**src/rtl/cmd_wb_pkg.sv**
```systemverilog
// Shared definitions for the multi-channel Wishbone command arbiter:
// arbitration modes, output FSM state, command width and field offsets.
package cmd_wb_pkg;

    localparam int ARB_FIXED = 0;
    localparam int ARB_RR    = 1;

    typedef enum logic {
        ST_IDLE    = 1'b0,
        ST_PRESENT = 1'b1
    } out_state_t;

    // Command layout, MSB to LSB: {we, sel, adr, datw, ext}
    function automatic int cmd_w(input int sel_w, input int adr_w, input int dat_w, input int ext_w);
        return 1 + sel_w + adr_w + dat_w + ext_w;
    endfunction

    function automatic int ext_lsb();
        return 0;
    endfunction

    function automatic int dat_lsb(input int ext_w);
        return ext_w;
    endfunction

    function automatic int adr_lsb(input int dat_w, input int ext_w);
        return ext_w + dat_w;
    endfunction

    function automatic int sel_lsb(input int adr_w, input int dat_w, input int ext_w);
        return ext_w + dat_w + adr_w;
    endfunction

    function automatic int we_lsb(input int sel_w, input int adr_w, input int dat_w, input int ext_w);
        return ext_w + dat_w + adr_w + sel_w;
    endfunction

    // Offsets at the default widths (SEL_W=4, ADR_W=32, DAT_W=32, EXT_W=8)
    localparam int EXT_LSB = ext_lsb();
    localparam int DAT_LSB = dat_lsb(8);
    localparam int ADR_LSB = adr_lsb(32, 8);
    localparam int SEL_LSB = sel_lsb(32, 32, 8);
    localparam int WE_LSB  = we_lsb(4, 32, 32, 8);

endpackage

```
**src/rtl/cmd_wb_fifo.sv**
```systemverilog
// Per-channel command FIFO with a registered full flag; a push is refused
// while full even if a pop happens in the same cycle.
module cmd_wb_fifo
    import cmd_wb_pkg::*;
#(
    parameter int WIDTH = 77,
    parameter int DEPTH = 2
) (
    input  logic             clk,
    input  logic             rst,
    input  logic             push,
    input  logic             pop,
    input  logic [WIDTH-1:0] wr_data,
    output logic             full,
    output logic             empty,
    output logic [WIDTH-1:0] head
);

    localparam int PTR_W = $clog2(DEPTH);
    localparam int CNT_W = PTR_W + 1;

    logic [WIDTH-1:0] mem [DEPTH];
    logic [PTR_W-1:0] wr_ptr;
    logic [PTR_W-1:0] rd_ptr;
    logic [CNT_W-1:0] count;
    logic [CNT_W-1:0] count_nxt;
    logic             full_q;
    logic             do_push;
    logic             do_pop;

    assign do_push = push && !full_q;
    assign do_pop  = pop && (count != '0);
    assign full    = full_q;
    assign empty   = (count == '0);
    assign head    = mem[rd_ptr];

    always_comb begin
        count_nxt = count;
        case ({do_push, do_pop})
            2'b10:   count_nxt = count + 1'b1;
            2'b01:   count_nxt = count - 1'b1;
            default: count_nxt = count;
        endcase
    end

    always_ff @(posedge clk) begin
        if (rst) begin
            wr_ptr <= '0;
            rd_ptr <= '0;
            count  <= '0;
            full_q <= 1'b0;
        end else begin
            if (do_push) wr_ptr <= wr_ptr + 1'b1;
            if (do_pop)  rd_ptr <= rd_ptr + 1'b1;
            count  <= count_nxt;
            full_q <= (count_nxt == CNT_W'(DEPTH));
        end
    end

    // Storage is not reset; validity is tracked by count.
    always_ff @(posedge clk) begin
        if (do_push) mem[wr_ptr] <= wr_data;
    end

endmodule

```
**src/rtl/cmd_wb_arb.sv**
```systemverilog
// Captures Wishbone commands from NUM_CH masters into per-channel FIFOs and
// arbitrates them onto one valid/taken command output. Optional: CMD_WB_ARB_AGE_EN.
module cmd_wb_arb
    import cmd_wb_pkg::*;
#(
    parameter int NUM_CH   = 2,
    parameter int DEPTH    = 2,
    parameter int ADR_W    = 32,
    parameter int DAT_W    = 32,
    parameter int EXT_W    = 8,
    parameter int ARB_MODE = 0,
    parameter int AGE_MAX  = 4,
    localparam int SEL_W   = DAT_W / 8,
    localparam int CMD_W   = cmd_w(DAT_W / 8, ADR_W, DAT_W, EXT_W),
    localparam int OCH_W   = (NUM_CH > 1) ? $clog2(NUM_CH) : 1
) (
    input  logic                    clk,
    input  logic                    rst,
    input  logic [NUM_CH-1:0]       ch_cyc,
    input  logic [NUM_CH-1:0]       ch_stb,
    input  logic [NUM_CH-1:0]       ch_we,
    input  logic [NUM_CH*SEL_W-1:0] ch_sel,
    input  logic [NUM_CH*ADR_W-1:0] ch_adr,
    input  logic [NUM_CH*DAT_W-1:0] ch_datw,
    input  logic [NUM_CH*EXT_W-1:0] ch_ext,
    output logic [NUM_CH-1:0]       ch_stall,
    output logic [NUM_CH-1:0]       ch_ack,
    output logic                    out_valid,
    output logic [CMD_W-1:0]        out_cmd,
    output logic [OCH_W-1:0]        out_ch,
    input  logic                    out_taken,
    output out_state_t              dbg_state
);

    // Handshake: a channel command is accepted when cyc & stb & !stall and is
    // acked one cycle later; out_cmd is held while out_valid until out_taken.

    localparam int L_WE  = we_lsb(SEL_W, ADR_W, DAT_W, EXT_W);
    localparam int L_SEL = sel_lsb(ADR_W, DAT_W, EXT_W);
    localparam int L_ADR = adr_lsb(DAT_W, EXT_W);
    localparam int L_DAT = dat_lsb(EXT_W);
    localparam int L_EXT = ext_lsb();

    logic [CMD_W-1:0]  wr_cmd [NUM_CH];
    logic [CMD_W-1:0]  head   [NUM_CH];
    logic [NUM_CH-1:0] full;
    logic [NUM_CH-1:0] empty;
    logic [NUM_CH-1:0] nonempty;
    logic [NUM_CH-1:0] push;
    logic [NUM_CH-1:0] pop;
    logic              any_ne;
    logic              load;
    logic [OCH_W-1:0]  winner;
    logic [OCH_W-1:0]  rr_ptr;
    out_state_t        state_q;
    out_state_t        state_d;

    function automatic int wrap_idx(input int i);
        return (i >= NUM_CH) ? i - NUM_CH : i;
    endfunction

    always_comb begin
        for (int c = 0; c < NUM_CH; c++) begin
            logic [ADR_W-1:0] adr_c;
            adr_c = ch_adr[c*ADR_W +: ADR_W];
            // The instruction channel is always word aligned.
            if (c == 0) adr_c[1:0] = 2'b00;
            wr_cmd[c]                 = '0;
            wr_cmd[c][L_WE]           = ch_we[c];
            wr_cmd[c][L_SEL +: SEL_W] = ch_sel[c*SEL_W +: SEL_W];
            wr_cmd[c][L_ADR +: ADR_W] = adr_c;
            wr_cmd[c][L_DAT +: DAT_W] = ch_datw[c*DAT_W +: DAT_W];
            wr_cmd[c][L_EXT +: EXT_W] = ch_ext[c*EXT_W +: EXT_W];
        end
    end

    for (genvar g = 0; g < NUM_CH; g++) begin : g_fifo
        cmd_wb_fifo #(
            .WIDTH (CMD_W),
            .DEPTH (DEPTH)
        ) u_fifo (
            .clk     (clk),
            .rst     (rst),
            .push    (push[g]),
            .pop     (pop[g]),
            .wr_data (wr_cmd[g]),
            .full    (full[g]),
            .empty   (empty[g]),
            .head    (head[g])
        );
    end

    assign ch_stall = full;
    assign push     = ch_cyc & ch_stb & ~full;
    assign nonempty = ~empty;
    assign any_ne   = |nonempty;
    assign pop      = load ? (NUM_CH'(1) << winner) : '0;

    always_ff @(posedge clk) begin
        if (rst) ch_ack <= '0;
        else     ch_ack <= push;
    end

`ifdef CMD_WB_ARB_AGE_EN
    localparam int AGE_W = $clog2(AGE_MAX + 1);

    logic [AGE_W-1:0]  age_q [NUM_CH];
    logic [NUM_CH-1:0] aged;

    always_comb begin
        for (int c = 0; c < NUM_CH; c++) begin
            aged[c] = nonempty[c] && (age_q[c] >= AGE_W'(AGE_MAX));
        end
    end

    // Ages count grants lost while waiting; cleared on own grant or when idle.
    always_ff @(posedge clk) begin
        if (rst) begin
            for (int c = 0; c < NUM_CH; c++) age_q[c] <= '0;
        end else begin
            for (int c = 0; c < NUM_CH; c++) begin
                if (!nonempty[c] || (load && (winner == OCH_W'(c))))
                    age_q[c] <= '0;
                else if (load && (age_q[c] != AGE_W'(AGE_MAX)))
                    age_q[c] <= age_q[c] + 1'b1;
            end
        end
    end
`endif

    always_comb begin
        winner = '0;
        if (ARB_MODE == ARB_RR) begin
            // Walk from the farthest offset down so the nearest to rr_ptr wins.
            for (int k = NUM_CH - 1; k >= 0; k--) begin
                if (nonempty[wrap_idx(int'(rr_ptr) + k)])
                    winner = OCH_W'(wrap_idx(int'(rr_ptr) + k));
            end
        end else begin
            for (int c = 0; c < NUM_CH; c++) begin
                if (nonempty[c]) winner = OCH_W'(c);
            end
`ifdef CMD_WB_ARB_AGE_EN
            for (int c = NUM_CH - 1; c >= 0; c--) begin
                if (aged[c]) winner = OCH_W'(c);
            end
`endif
        end
    end

    always_ff @(posedge clk) begin
        if (rst) state_q <= ST_IDLE;
        else     state_q <= state_d;
    end

    always_comb begin
        state_d = state_q;
        load    = 1'b0;
        case (state_q)
            ST_IDLE: begin
                if (any_ne) begin
                    load    = 1'b1;
                    state_d = ST_PRESENT;
                end
            end
            ST_PRESENT: begin
                if (out_taken) begin
                    if (any_ne) load    = 1'b1;
                    else        state_d = ST_IDLE;
                end
            end
            default: state_d = ST_IDLE;
        endcase
    end

    always_comb begin
        out_valid = (state_q == ST_PRESENT);
        dbg_state = state_q;
    end

    always_ff @(posedge clk) begin
        if (rst) begin
            out_cmd <= '0;
            out_ch  <= '0;
            rr_ptr  <= '0;
        end else if (load) begin
            out_cmd <= head[winner];
            out_ch  <= winner;
            rr_ptr  <= (winner == OCH_W'(NUM_CH - 1)) ? '0 : winner + 1'b1;
        end
    end

endmodule
```
**config.mk**
```make
export PLATFORM = ihp-sg13g2
export DESIGN_NAME = cmd_wb_arb
export DESIGN_NICKNAME = d
export VERILOG_FILES = /design/src/rtl/cmd_wb_pkg.sv /design/src/rtl/cmd_wb_fifo.sv /design/src/rtl/cmd_wb_arb.sv
export SDC_FILE = /design/constraint.sdc
export NUM_CORES = 1
export LEC_CHECK = 0
export BUFFER_PORTS_ARGS = -buffer_cell sg13g2_buf_2
export CAP_MARGIN = 15
export CORE_UTILIZATION = 30
export CTS_CLUSTER_SIZE = 8
export DETAILED_ROUTE_END_ITERATION = 8
export GPL_ROUTABILITY_DRIVEN = 0
export SLEW_MARGIN = 20
export SYNTH_ARGS = -nofsm -noshare
export SYNTH_HDL_FRONTEND = slang
export SYNTH_SLANG_ARGS = --single-unit
```
**constraint.sdc**
```tcl
create_clock -name clk -period 1.4 [get_ports clk]
set_input_delay 0.28 -clock clk [delete_from_list [all_inputs] [get_ports clk]]
set_output_delay 0.28 -clock clk [all_outputs]
set_load 0.01 [all_outputs]
```
==> out/metrics.cfg, run 1 <==
[timing]
final_hold_viol_count=0
rsz0062_at_grt=false
worstMarginPinSlew_ns=0.240
fin_crit_ns=1.27
min_period_over_period_pct=90.9
slew_violations=0
whs_ns=0.185
slew_headroom_pct=90.4
fin_tns_setup_ns=0
setup_violations=0
fanout_violations=0
max_freq_mhz=786
fin_skew_ns=0.00635

[drt]
wl_per_cell_um=31.4
dr.first_iter.drc_count=426
first_pass_iters=4
routed_wl_um=68000
drc_errors=0
via_per_inst=5.42
drtAntennaViolNets=0
vias=11700

[synth]
seq_area_frac_synth_pct=59.7
synth_flop_cell=dfrbpq_1
yosys.area.top_type=dfrbpq_1
yosysUniqueCellTypes=32
synth_area_per_cell_um2=23.5
ys_warn_count=1
synthTopCellsByArea=dfrbpq_1 (60%), mux2_1 (22%), nand2_1 (2.8%)
synth_top_area_share_pct=59.7
syn_inst=1390
syn_area_mm2=0.0326
synth-seq-cells=397

[final_layout]
synthToLayoutAreaGrowth_pct=27.0
final_nets=2318
n_antenna_cell=0
layout_common_cells=dfrbpq_1 (397), tiehi (397), mux2_1 (395), buf_2 (278), nand2_1 (128)
layout-drive-gt1-share_pct=19.8
fin_cells=2162
fin_util_pct=38.7
stdcell_area_mm2=0.0414

[floorplanning]
rows=86
die_area_mm2=0.133
floorplan.initialDensity_pct=30.5
die_h_um=365
io-pin-count=245
die_x_um=365
core_area_mm2=0.107
num_tap_cells=0

[clocking]
cts_sinks=397
cts_buffers=59
cts_max_path_buffers=3
insertion_delay_ns=0.29
cts_setup_buffers=0
clockRootBuffer=buf_16
htreeDepth=3
cts_tree=done
clk_pin_slew_worst_paths_ns=0.03

[worst_setup_path]
reg2reg_setup_slack_ns=0.13
worstPathMaxFanout=8
cp-start-kind=register
end_kind=register
required_ns=1.56
cp.arrival_ns=1.44
setup.worst_path.class=register to register
crit_start=g_fifo[1].u_fifo.count[0]
reg2reg_from=g_fifo[1].u_fifo.count[0]

[global_routing]
grtUsageTotal_pct=6.64
overflow=0
grt_start_max_net_pins=9
first_global_vias=13100
grt_first_pass_wirelength_um=101000
antenna_found_initial=0

[worst_hold_path]
hold_path.startpoint=ch_adr[21]
hold_class=primary input to register

[placement]
io_buffers=242
post_dp_cell_area_mm2=0.0384
hpwlAfterDp_um=53400
dp.cells=2096

[flow_run]
cap_violations=0

[status]
status=finished, final reports clean

[power_and_ir_drop]
p_leak_nw=4390
max-vdd-ir-drop_mv=10.4
p_per_area_mw_per_mm2=938

==> critical path, cell delays in order (launching register included) <==
cell and delay [ns]:
dfrbpq_1 0.25, nor2_2 0.10, nor2_1 0.16, buf_2 0.21, buf_2 0.18, a22oi_1 0.14, a21oi_1 0.10
==> state kept, by name (all words and copies together), names as in the netlist, 2 cells and up, named ones only <==
name / count
g_fifo.u_fifo.full: 2
out_cmd: 77
ch_ack: 2
g_fifo.u_fifo.mem: 304
g_fifo.u_fifo.count: 4
g_fifo.u_fifo.wr_ptr: 2
g_fifo.u_fifo.rd_ptr: 2
==> path summary, 6_finish.rpt <==
kind / endpoint / cells past startpoint
min: g_fifo[0].u_fifo.mem[1][59] / 2
max reg2reg: out_cmd[51] / 6
max: out_cmd[51] / 6
min reg2reg: out_cmd[53] / 2
==> cells by family after synthesis <==
| family | count (synthesis) | synth area share, % |
|---|---|---|
| flip-flops | 397 | 59.7 |
| XOR/XNOR | 6 | 0.267 |
| other | 1 | 0.0223 |
| AND/OR/NAND/NOR | 346 | 9.03 |
| AO/OA/AOI/OAI | 129 | 3.86 |
| buffers and inverters | 116 | 5.18 |
| multiplexers | 395 | 22.0 |
==> metrics by stage <==
step,total power (W),setup WS (ns)
after floorplan,0.0262,0.268
after global placement,0.0285,0.0492
after detailed placement,0.0288,-0.215
after CTS,0.0392,0.0405
after global routing,0.0405,0.00446
final,0.0388,0.128
==> cells in the mapped netlist (5+ instances only) <==
| library cell | n |
|---|---|
| buf_8 | 22 |
| a21oi_1 | 81 |
| buf_2 | 24 |
| buf_16 | 9 |
| nand2_2 | 12 |
| buf_1 | 41 |
| buf_4 | 15 |
| nand2_1 | 128 |
| mux2_1 | 395 |
| nand2b_1 | 68 |
| dfrbpq_1 | 397 |
| inv_1 | 5 |
| nand3_1 | 100 |
| xnor2_1 | 5 |
| a22oi_1 | 45 |
| nor2_1 | 16 |
==> where the power goes <==
part	switching [W]	total [W]	internal, W
clock network	0.00347	0.0103	0.00679
registers	0.00120	0.0211	0.0199
logic	0.00340	0.00746	0.00405
==> routing by layer <==
| metal | global-route usage (%) | vias up | part of all wire, % | routed length, um |
|---|---|---|---|---|
| Metal1 | - | 6343 | - | - |
| Metal2 | 16.0 | 5281 | 54 | 36900 |
| Metal3 | 11.0 | 103 | 45 | 30400 |
| Metal4 | 0.0348 | 0 | 0.97 | 660 |
| Metal5 | 0 | - | 0 | 0 |
==> final cells by class <==
| type | count | area [um^2] |
|---|---|---|
| Sequential cell | 397 | 19400 |
| Clock buffer | 66 | 2970 |
| Timing Repair Buffer | 421 | 4610 |
| Inverter | 5 | 27.2 |
| Tie cell | 397 | 2880 |
| Fill cell | 6496 | 65600 |
| Multi-Input combinational cell | 876 | 11500 |
==> what timing repair did <==
| item | in CTS | in global routing |
|---|---|---|
| pin swaps | 0 | 0 |
| endpoints found under the hold margin | 0 | 0 |
| setup endpoints to repair | 8 | 17 |
| hold buffers | 0 | 0 |
| gates resized for setup | 2 | 5 |
(Power assumes the default switching activity.)
==> inputs of run 2 (changes only) <==
--- a/config.mk
+++ b/config.mk
@@ -14,4 +14,5 @@
 export SLEW_MARGIN = 20
 export SYNTH_ARGS = -nofsm -noshare
 export SYNTH_HDL_FRONTEND = slang
+export SYNTH_HIERARCHICAL = 1
 export SYNTH_SLANG_ARGS = --single-unit
==> run 2 against run 1 <==
  * Sequential power fell by 4%
  * Non-clock buffer count rose by 27
  * Die area rose by 5.5%
  * Area after synthesis rose by 6.1%
  * Combinational power fell by 32%
  * Power fell by 8.0%
  * First-iteration DRC count fell by 19%
  * Clock-buffer cell count did not move
  * Cell count did not move
  * Sequential cell count rose by 4
  * Global-route usage fell by 0.053 points
==> out/metrics.cfg, run 2 <==
[clocking]
cts_max_path_buffers=3
clockRootBuffer=buf_16
insertion_delay_ns=0.29
cts_buffers=60
cts_sinks=401
cts_tree=done
clk_pin_slew_worst_paths_ns=0.03
htreeDepth=3

[final_layout]
reg.largest.list=g_fifo.u_fifo/mem x308, out_cmd x77, g_fifo.u_fifo/count x4
final_nets=2318
n_antenna_cell=0
layout-drive-gt1-share_pct=21.4
layout_common_cells=mux2_1 (533), dfrbpq_1 (401), tiehi (401), buf_2 (289), nor3_1 (131)
top_register=g_fifo.u_fifo/mem
layout_commonest_cell=mux2_1
largest_reg_flops=308
synthToLayoutAreaGrowth_pct=24.8
nFillCells=6840
stdcell_area_mm2=0.0432

[worst_setup_path]
end_kind=register
setup.worst_path.class=register to register
cp-start-kind=register
required_ns=1.57
reg2reg_depth=8
r2r-end=out_cmd[47]
reg2reg_setup_slack_ns=0.09
worstPathCellList=nor2_2 -> buf_1 -> nand2_2 -> buf_8 -> buf_2 -> buf_1 -> a21oi_1 -> nor3_2
critPathSlowestCell=dfrbpq_1
crit_path_max_incr_delay_ns=0.27
cp.arrival_ns=1.48
crit_top_cell=buf_1
worstPathMaxFanout=8
reg2reg_from=g_fifo[1].u_fifo/count[1]

[global_routing]
grt_first_pass_wirelength_um=106000
overflow=0
first_global_vias=13500
grt_start_max_net_pins=9
antenna_found_initial=0
grtUsageTotal_pct=6.59

[drt]
wl_per_cell_um=33.2
via_per_inst=5.49
dr.first_iter.drc_count=346
vias=11900
drtAntennaViolNets=0
routed_wl_um=71900
first_pass_iters=4
drc_errors=0

[power_and_ir_drop]
internal_power_w=0.0292
switching_share_pct=18.3
p_per_area_mw_per_mm2=827
power_w=0.0357
max-vdd-ir-drop_mv=14.7
switching_power_w=0.00653
p_leak_nw=4750
p_comb_share_pct=14.2
p_seq_share_pct=56.8
p_clk_share_pct=29.0

[synth]
yosysMostFrequentCell=mux2_1
synth_top_area_share_pct=56.8
syn_inst=1363
yosys.area.top_type=dfrbpq_1
ys_warn_count=5
synth_flop_cell=dfrbpq_1
synthTopCellsByCount=mux2_1 (533), dfrbpq_1 (401), nor3_1 (131)
yosysUniqueCellTypes=32
syn_area_mm2=0.0346
synthTopCellsByArea=dfrbpq_1 (57%), mux2_1 (28%), nor3_1 (3.4%)
synth-seq-cells=401
seq_area_frac_synth_pct=56.8
synth_area_per_cell_um2=25.4

[timing]
fin_skew_ns=0.00534
setup_violations=0
min_period_over_period_pct=93.6
fin_crit_ns=1.31
fanout_violations=0
max_freq_mhz=763
final_hold_viol_count=0
fin_tns_setup_ns=0
slew_violations=0
worstMarginPinSlew_ns=0.232
rsz0062_at_grt=true
whs_ns=0.187
slew_headroom_pct=90.7

[placement]
hpwlAfterDp_um=57000
post_dp_cell_area_mm2=0.0401
io_buffers=242

[floorplanning]
die_x_um=375
io-pin-count=245
core_area_mm2=0.114
die_area_mm2=0.140
floorplan.initialDensity_pct=30.3
rows=89
die_h_um=375
num_tap_cells=0

[worst_hold_path]
hold_path.startpoint=ch_datw[63]
min_to=g_fifo[1].u_fifo/mem[0][39]
hold_depth=2
hold_class=primary input to register

[flow_run]
cap_violations=0

[status]
status=finished, final reports clean

run 2: changes by cell type after synthesis, sizes merged, moves of 6 or more:
cell and change:
a22oi -44, nor3 +152, nand3 -100, nand2 -137
buf +6, nor2b +6, nand2b -61, mux2 +145
run 2: worst max path at each step:
stage               cells after the start                         to                 startpoint  slack [ns]
floorplan                              12  g_fifo[0].u_fifo/count[0]  g_fifo[1].u_fifo/count[0]        0.05
global placement                        7                out_cmd[17]                  out_taken        0.01
detailed placement                      7                out_cmd[17]                  out_taken       -0.09
CTS                                     6                out_cmd[17]                  dbg_state       0.007
global route                            7                out_cmd[17]  g_fifo[1].u_fifo/count[1]       -0.02
finish                                  8                out_cmd[47]  g_fifo[1].u_fifo/count[1]        0.09
run 2: layout make-up:
cell class                      count  area [um^2]  share of cell area, %
Sequential cell                   401        19600                   45.5
Multi-Input combinational cell    838        12800                   29.5
Timing Repair Buffer              448         4830                   11.2
Clock buffer                       66         2990                   6.93
Tie cell                          405         2940                   6.81
Inverter                            3         16.3                 0.0378
Clock inverter                      1         5.44                 0.0126
run 2: cell families (layout without fill, tap and decap cells):
kind of cell           after synthesis  after routing  synth area share (%)
AO/OA/AOI/OAI                       90             90                  2.38
flip-flops                         401            401                  56.8
multiplexers                       540            540                  28.4
AND/OR/NAND/NOR                    203            203                  5.90
XOR/XNOR                             5              5                 0.210
other                                4            405                0.0839
buffers and inverters              120            518                  6.28
run 2: power by group through the flow:
| stage | Sequential, W | Combinational, W | Clock, W |
|---|---|---|---|
| finish | 0.0203 | 0.00508 | 0.0104 |
| global route | 0.0205 | 0.00558 | 0.0109 |
| CTS | 0.0203 | 0.00513 | 0.0105 |
| detailed placement | 0.0204 | 0.00507 | 0 |
| global placement | 0.0203 | 0.00497 | 0 |
| floorplan | 0.0201 | 0.00379 | 0 |
run 2: through the flow:
stage | worst slack, ns | instances | utilization, %
global placement | 0.0124 | 2088 | 35.2
CTS | 0.00663 | 2158 | 37.8
global route | -0.0243 | 2162 | 37.9
finish | 0.0893 | 2162 | 37.9
floorplan | 0.0543 | 1764 | -
detailed placement | -0.0936 | 2090 | 35.2
run 2: per-layer routing:
metal	up-vias	GRT usage, %	wire length [um]
Metal1	6415	-	-
Metal2	5361	15.4	37900
Metal3	84	11.3	33500
Metal4	2	0	466
Metal5	-	0	7
run 2: critical path: cells and delay by family (launching register included):
family | cells | cell delay [ns]
DFF | 1 | 0.27
AOI/OAI and AO/OA | 1 | 0.13
and+or+nand+nor | 3 | 0.26
buffers and inverters | 4 | 0.52
run 2: what timing repair did:
item / CTS / global route
hold buffers: 0 / 0
resized for setup: 1 / 5
setup buffers: 1 / 4
setup endpoints to repair: 12 / 33
pin swaps: 1 / 1
==> inputs of run 3 (changes only) <==
--- a/config.mk
+++ b/config.mk
@@ -5,11 +5,11 @@
 export SDC_FILE = /design/constraint.sdc
 export NUM_CORES = 1
 export LEC_CHECK = 0
-export BUFFER_PORTS_ARGS = -buffer_cell sg13g2_buf_2
 export CAP_MARGIN = 15
 export CORE_UTILIZATION = 30
 export CTS_CLUSTER_SIZE = 8
 export DETAILED_ROUTE_END_ITERATION = 8
+export DONT_BUFFER_PORTS = 1
 export GPL_ROUTABILITY_DRIVEN = 0
 export SLEW_MARGIN = 20
 export SYNTH_ARGS = -nofsm -noshare
==> run 3 against run 2 <==
  * Sequential power about the same
  * Largest power group unchanged
  * Clock-buffer cell count unchanged
  * Via count down 7.3%
  * First-iteration DRC count up 2.0%
  * Highest routed layer unchanged
  * Clock power about the same
  * Global-route usage down 0.15 points
  * Sequential share of layout area up 3.0 points
==> out/metrics.cfg, run 3 (synthesis gave the netlist of run 2 again) <==
[global_routing]
grt_start_max_net_pins=96
grtUsageTotal_pct=6.44
first_global_vias=12200
overflow=0
grt_first_pass_wirelength_um=102000
antenna_found_initial=0

[worst_setup_path]
reg2reg_from=g_fifo[1].u_fifo/full
setup.worst_path.class=register to register
end_kind=register
crit_start=g_fifo[1].u_fifo/full
worstPathMaxFanout=8
reg2reg_depth=7
reg2reg_setup_slack_ns=0.09
cp.arrival_ns=1.48
required_ns=1.57
cp-start-kind=register
r2r-end=g_fifo[1].u_fifo/mem[0][50]

[worst_hold_path]
hold_class=primary input to register
hold_depth=1
hold_path.startpoint=rst
min_to=ch_ack[0]

[timing]
slew_headroom_pct=87.8
fin_crit_ns=1.31
final_hold_viol_count=0
min_period_over_period_pct=93.4
max_freq_mhz=765
worstMarginPinSlew_ns=0.305
fanout_violations=0
fin_skew_ns=0.0118
slew_violations=0
fin_tns_setup_ns=0
setup_violations=0
rsz0062_at_grt=false

[floorplanning]
die_area_mm2=0.140
floorplan.initialDensity_pct=30.3
io-pin-count=245
rows=89
die_x_um=375
core_area_mm2=0.114
num_tap_cells=0
die_h_um=375

[drt]
wl_per_cell_um=36.9
vias=11000
dr.first_iter.drc_count=353
routed_wl_um=70000
via_per_inst=5.80
drtAntennaViolNets=0
first_pass_iters=4
drc_errors=0

[placement]
dp.cells=1827
io_buffers=0
hpwlAfterDp_um=55100

[final_layout]
layout-drive-gt1-share_pct=10.3
n_antenna_cell=0
synthToLayoutAreaGrowth_pct=17.2
layout_common_cells=mux2_1 (533), dfrbpq_1 (401), tiehi (401), nor3_1 (131), buf_1 (92)
fin_cells=1895
reg.largest.list=g_fifo.u_fifo/mem x308, out_cmd x77, g_fifo.u_fifo/count x4
final_nets=2051
layout_commonest_cell=mux2_1
largest_reg_flops=308
top_register=g_fifo.u_fifo/mem

[power_and_ir_drop]
p_per_area_mw_per_mm2=868
p_leak_nw=4870
power_w=0.0352
max-vdd-ir-drop_mv=12.6

[clocking]
cts_max_path_buffers=3
insertion_delay_ns=0.30
cts_tree=done
clk_pin_slew_worst_paths_ns=0.03
cts_buffers=60
cts_sinks=401
clockRootBuffer=buf_16
htreeDepth=3

[flow_run]
cap_violations=0

[status]
status=finished, final reports clean

run 3: layout make-up:
cell class	instances	area, um^2
Tie cell	405	2940
Multi-Input combinational cell	838	12800
Clock inverter	1	5.44
Fill cell	6974	73500
Inverter	3	16.3
Timing Repair Buffer	181	2180
Sequential cell	401	19600
Clock buffer	66	2990
run 3: repair_timing:
action / in CTS / in global routing
setup endpoints to repair: 0 / 8
hold buffers: 0 / 1
setup buffers: 0 / 0
hold endpoints to repair: 0 / 2
resized for setup: 0 / 2
run 3: report_power, final:
group / switching [W] / internal [W] / total [W]
logic: 0.00169 / 0.00272 / 0.00441
registers: 0.00115 / 0.0193 / 0.0204
clock network: 0.00350 / 0.00685 / 0.0104
run 3: routing by layer:
layer / track usage [%] / vias to the layer above / routed length, um
Metal4: 0.00297 / 3 / 467
Metal1: - / 5880 / -
Metal2: 15.1 / 5040 / 36800
Metal3: 11.0 / 70 / 32700
Metal5: 0 / - / 24
run 3: per-stage QoR:
stage	setup WS [ns]	instance area (um^2)	util (%)	hold slack, ns
after detailed placement	0.0233	37500	32.9	0.309
after global placement	0.0314	37500	32.9	0.308
after floorplan	0.0543	37500	-	0.292
after CTS	0.0632	40500	35.5	0.000378
final	0.0925	40500	35.6	0.0563
after global routing	0.00627	40500	35.6	0.000522
run 3: worst max path at each step:
stage / end / slack (ns) / cells after the start
after floorplan: g_fifo[0].u_fifo/count[0] / 0.05 / 12
after global placement: g_fifo[0].u_fifo/mem[0][71] / 0.03 / 7
after detailed placement: g_fifo[0].u_fifo/mem[0][70] / 0.02 / 7
after CTS: g_fifo[0].u_fifo/mem[0][57] / 0.06 / 7
after global routing: out_cmd[66] / 0.006 / 7
final: g_fifo[1].u_fifo/mem[0][50] / 0.09 / 7
run 3: critical path: stages (launching register included):
cell and delay, ns:
dfrbpq_1 0.19, inv_1 0.04, and3_1 0.16, nand2b_2 0.08, nor2_2 0.11, buf_16 0.11
buf_1 0.27, mux2_1 0.23
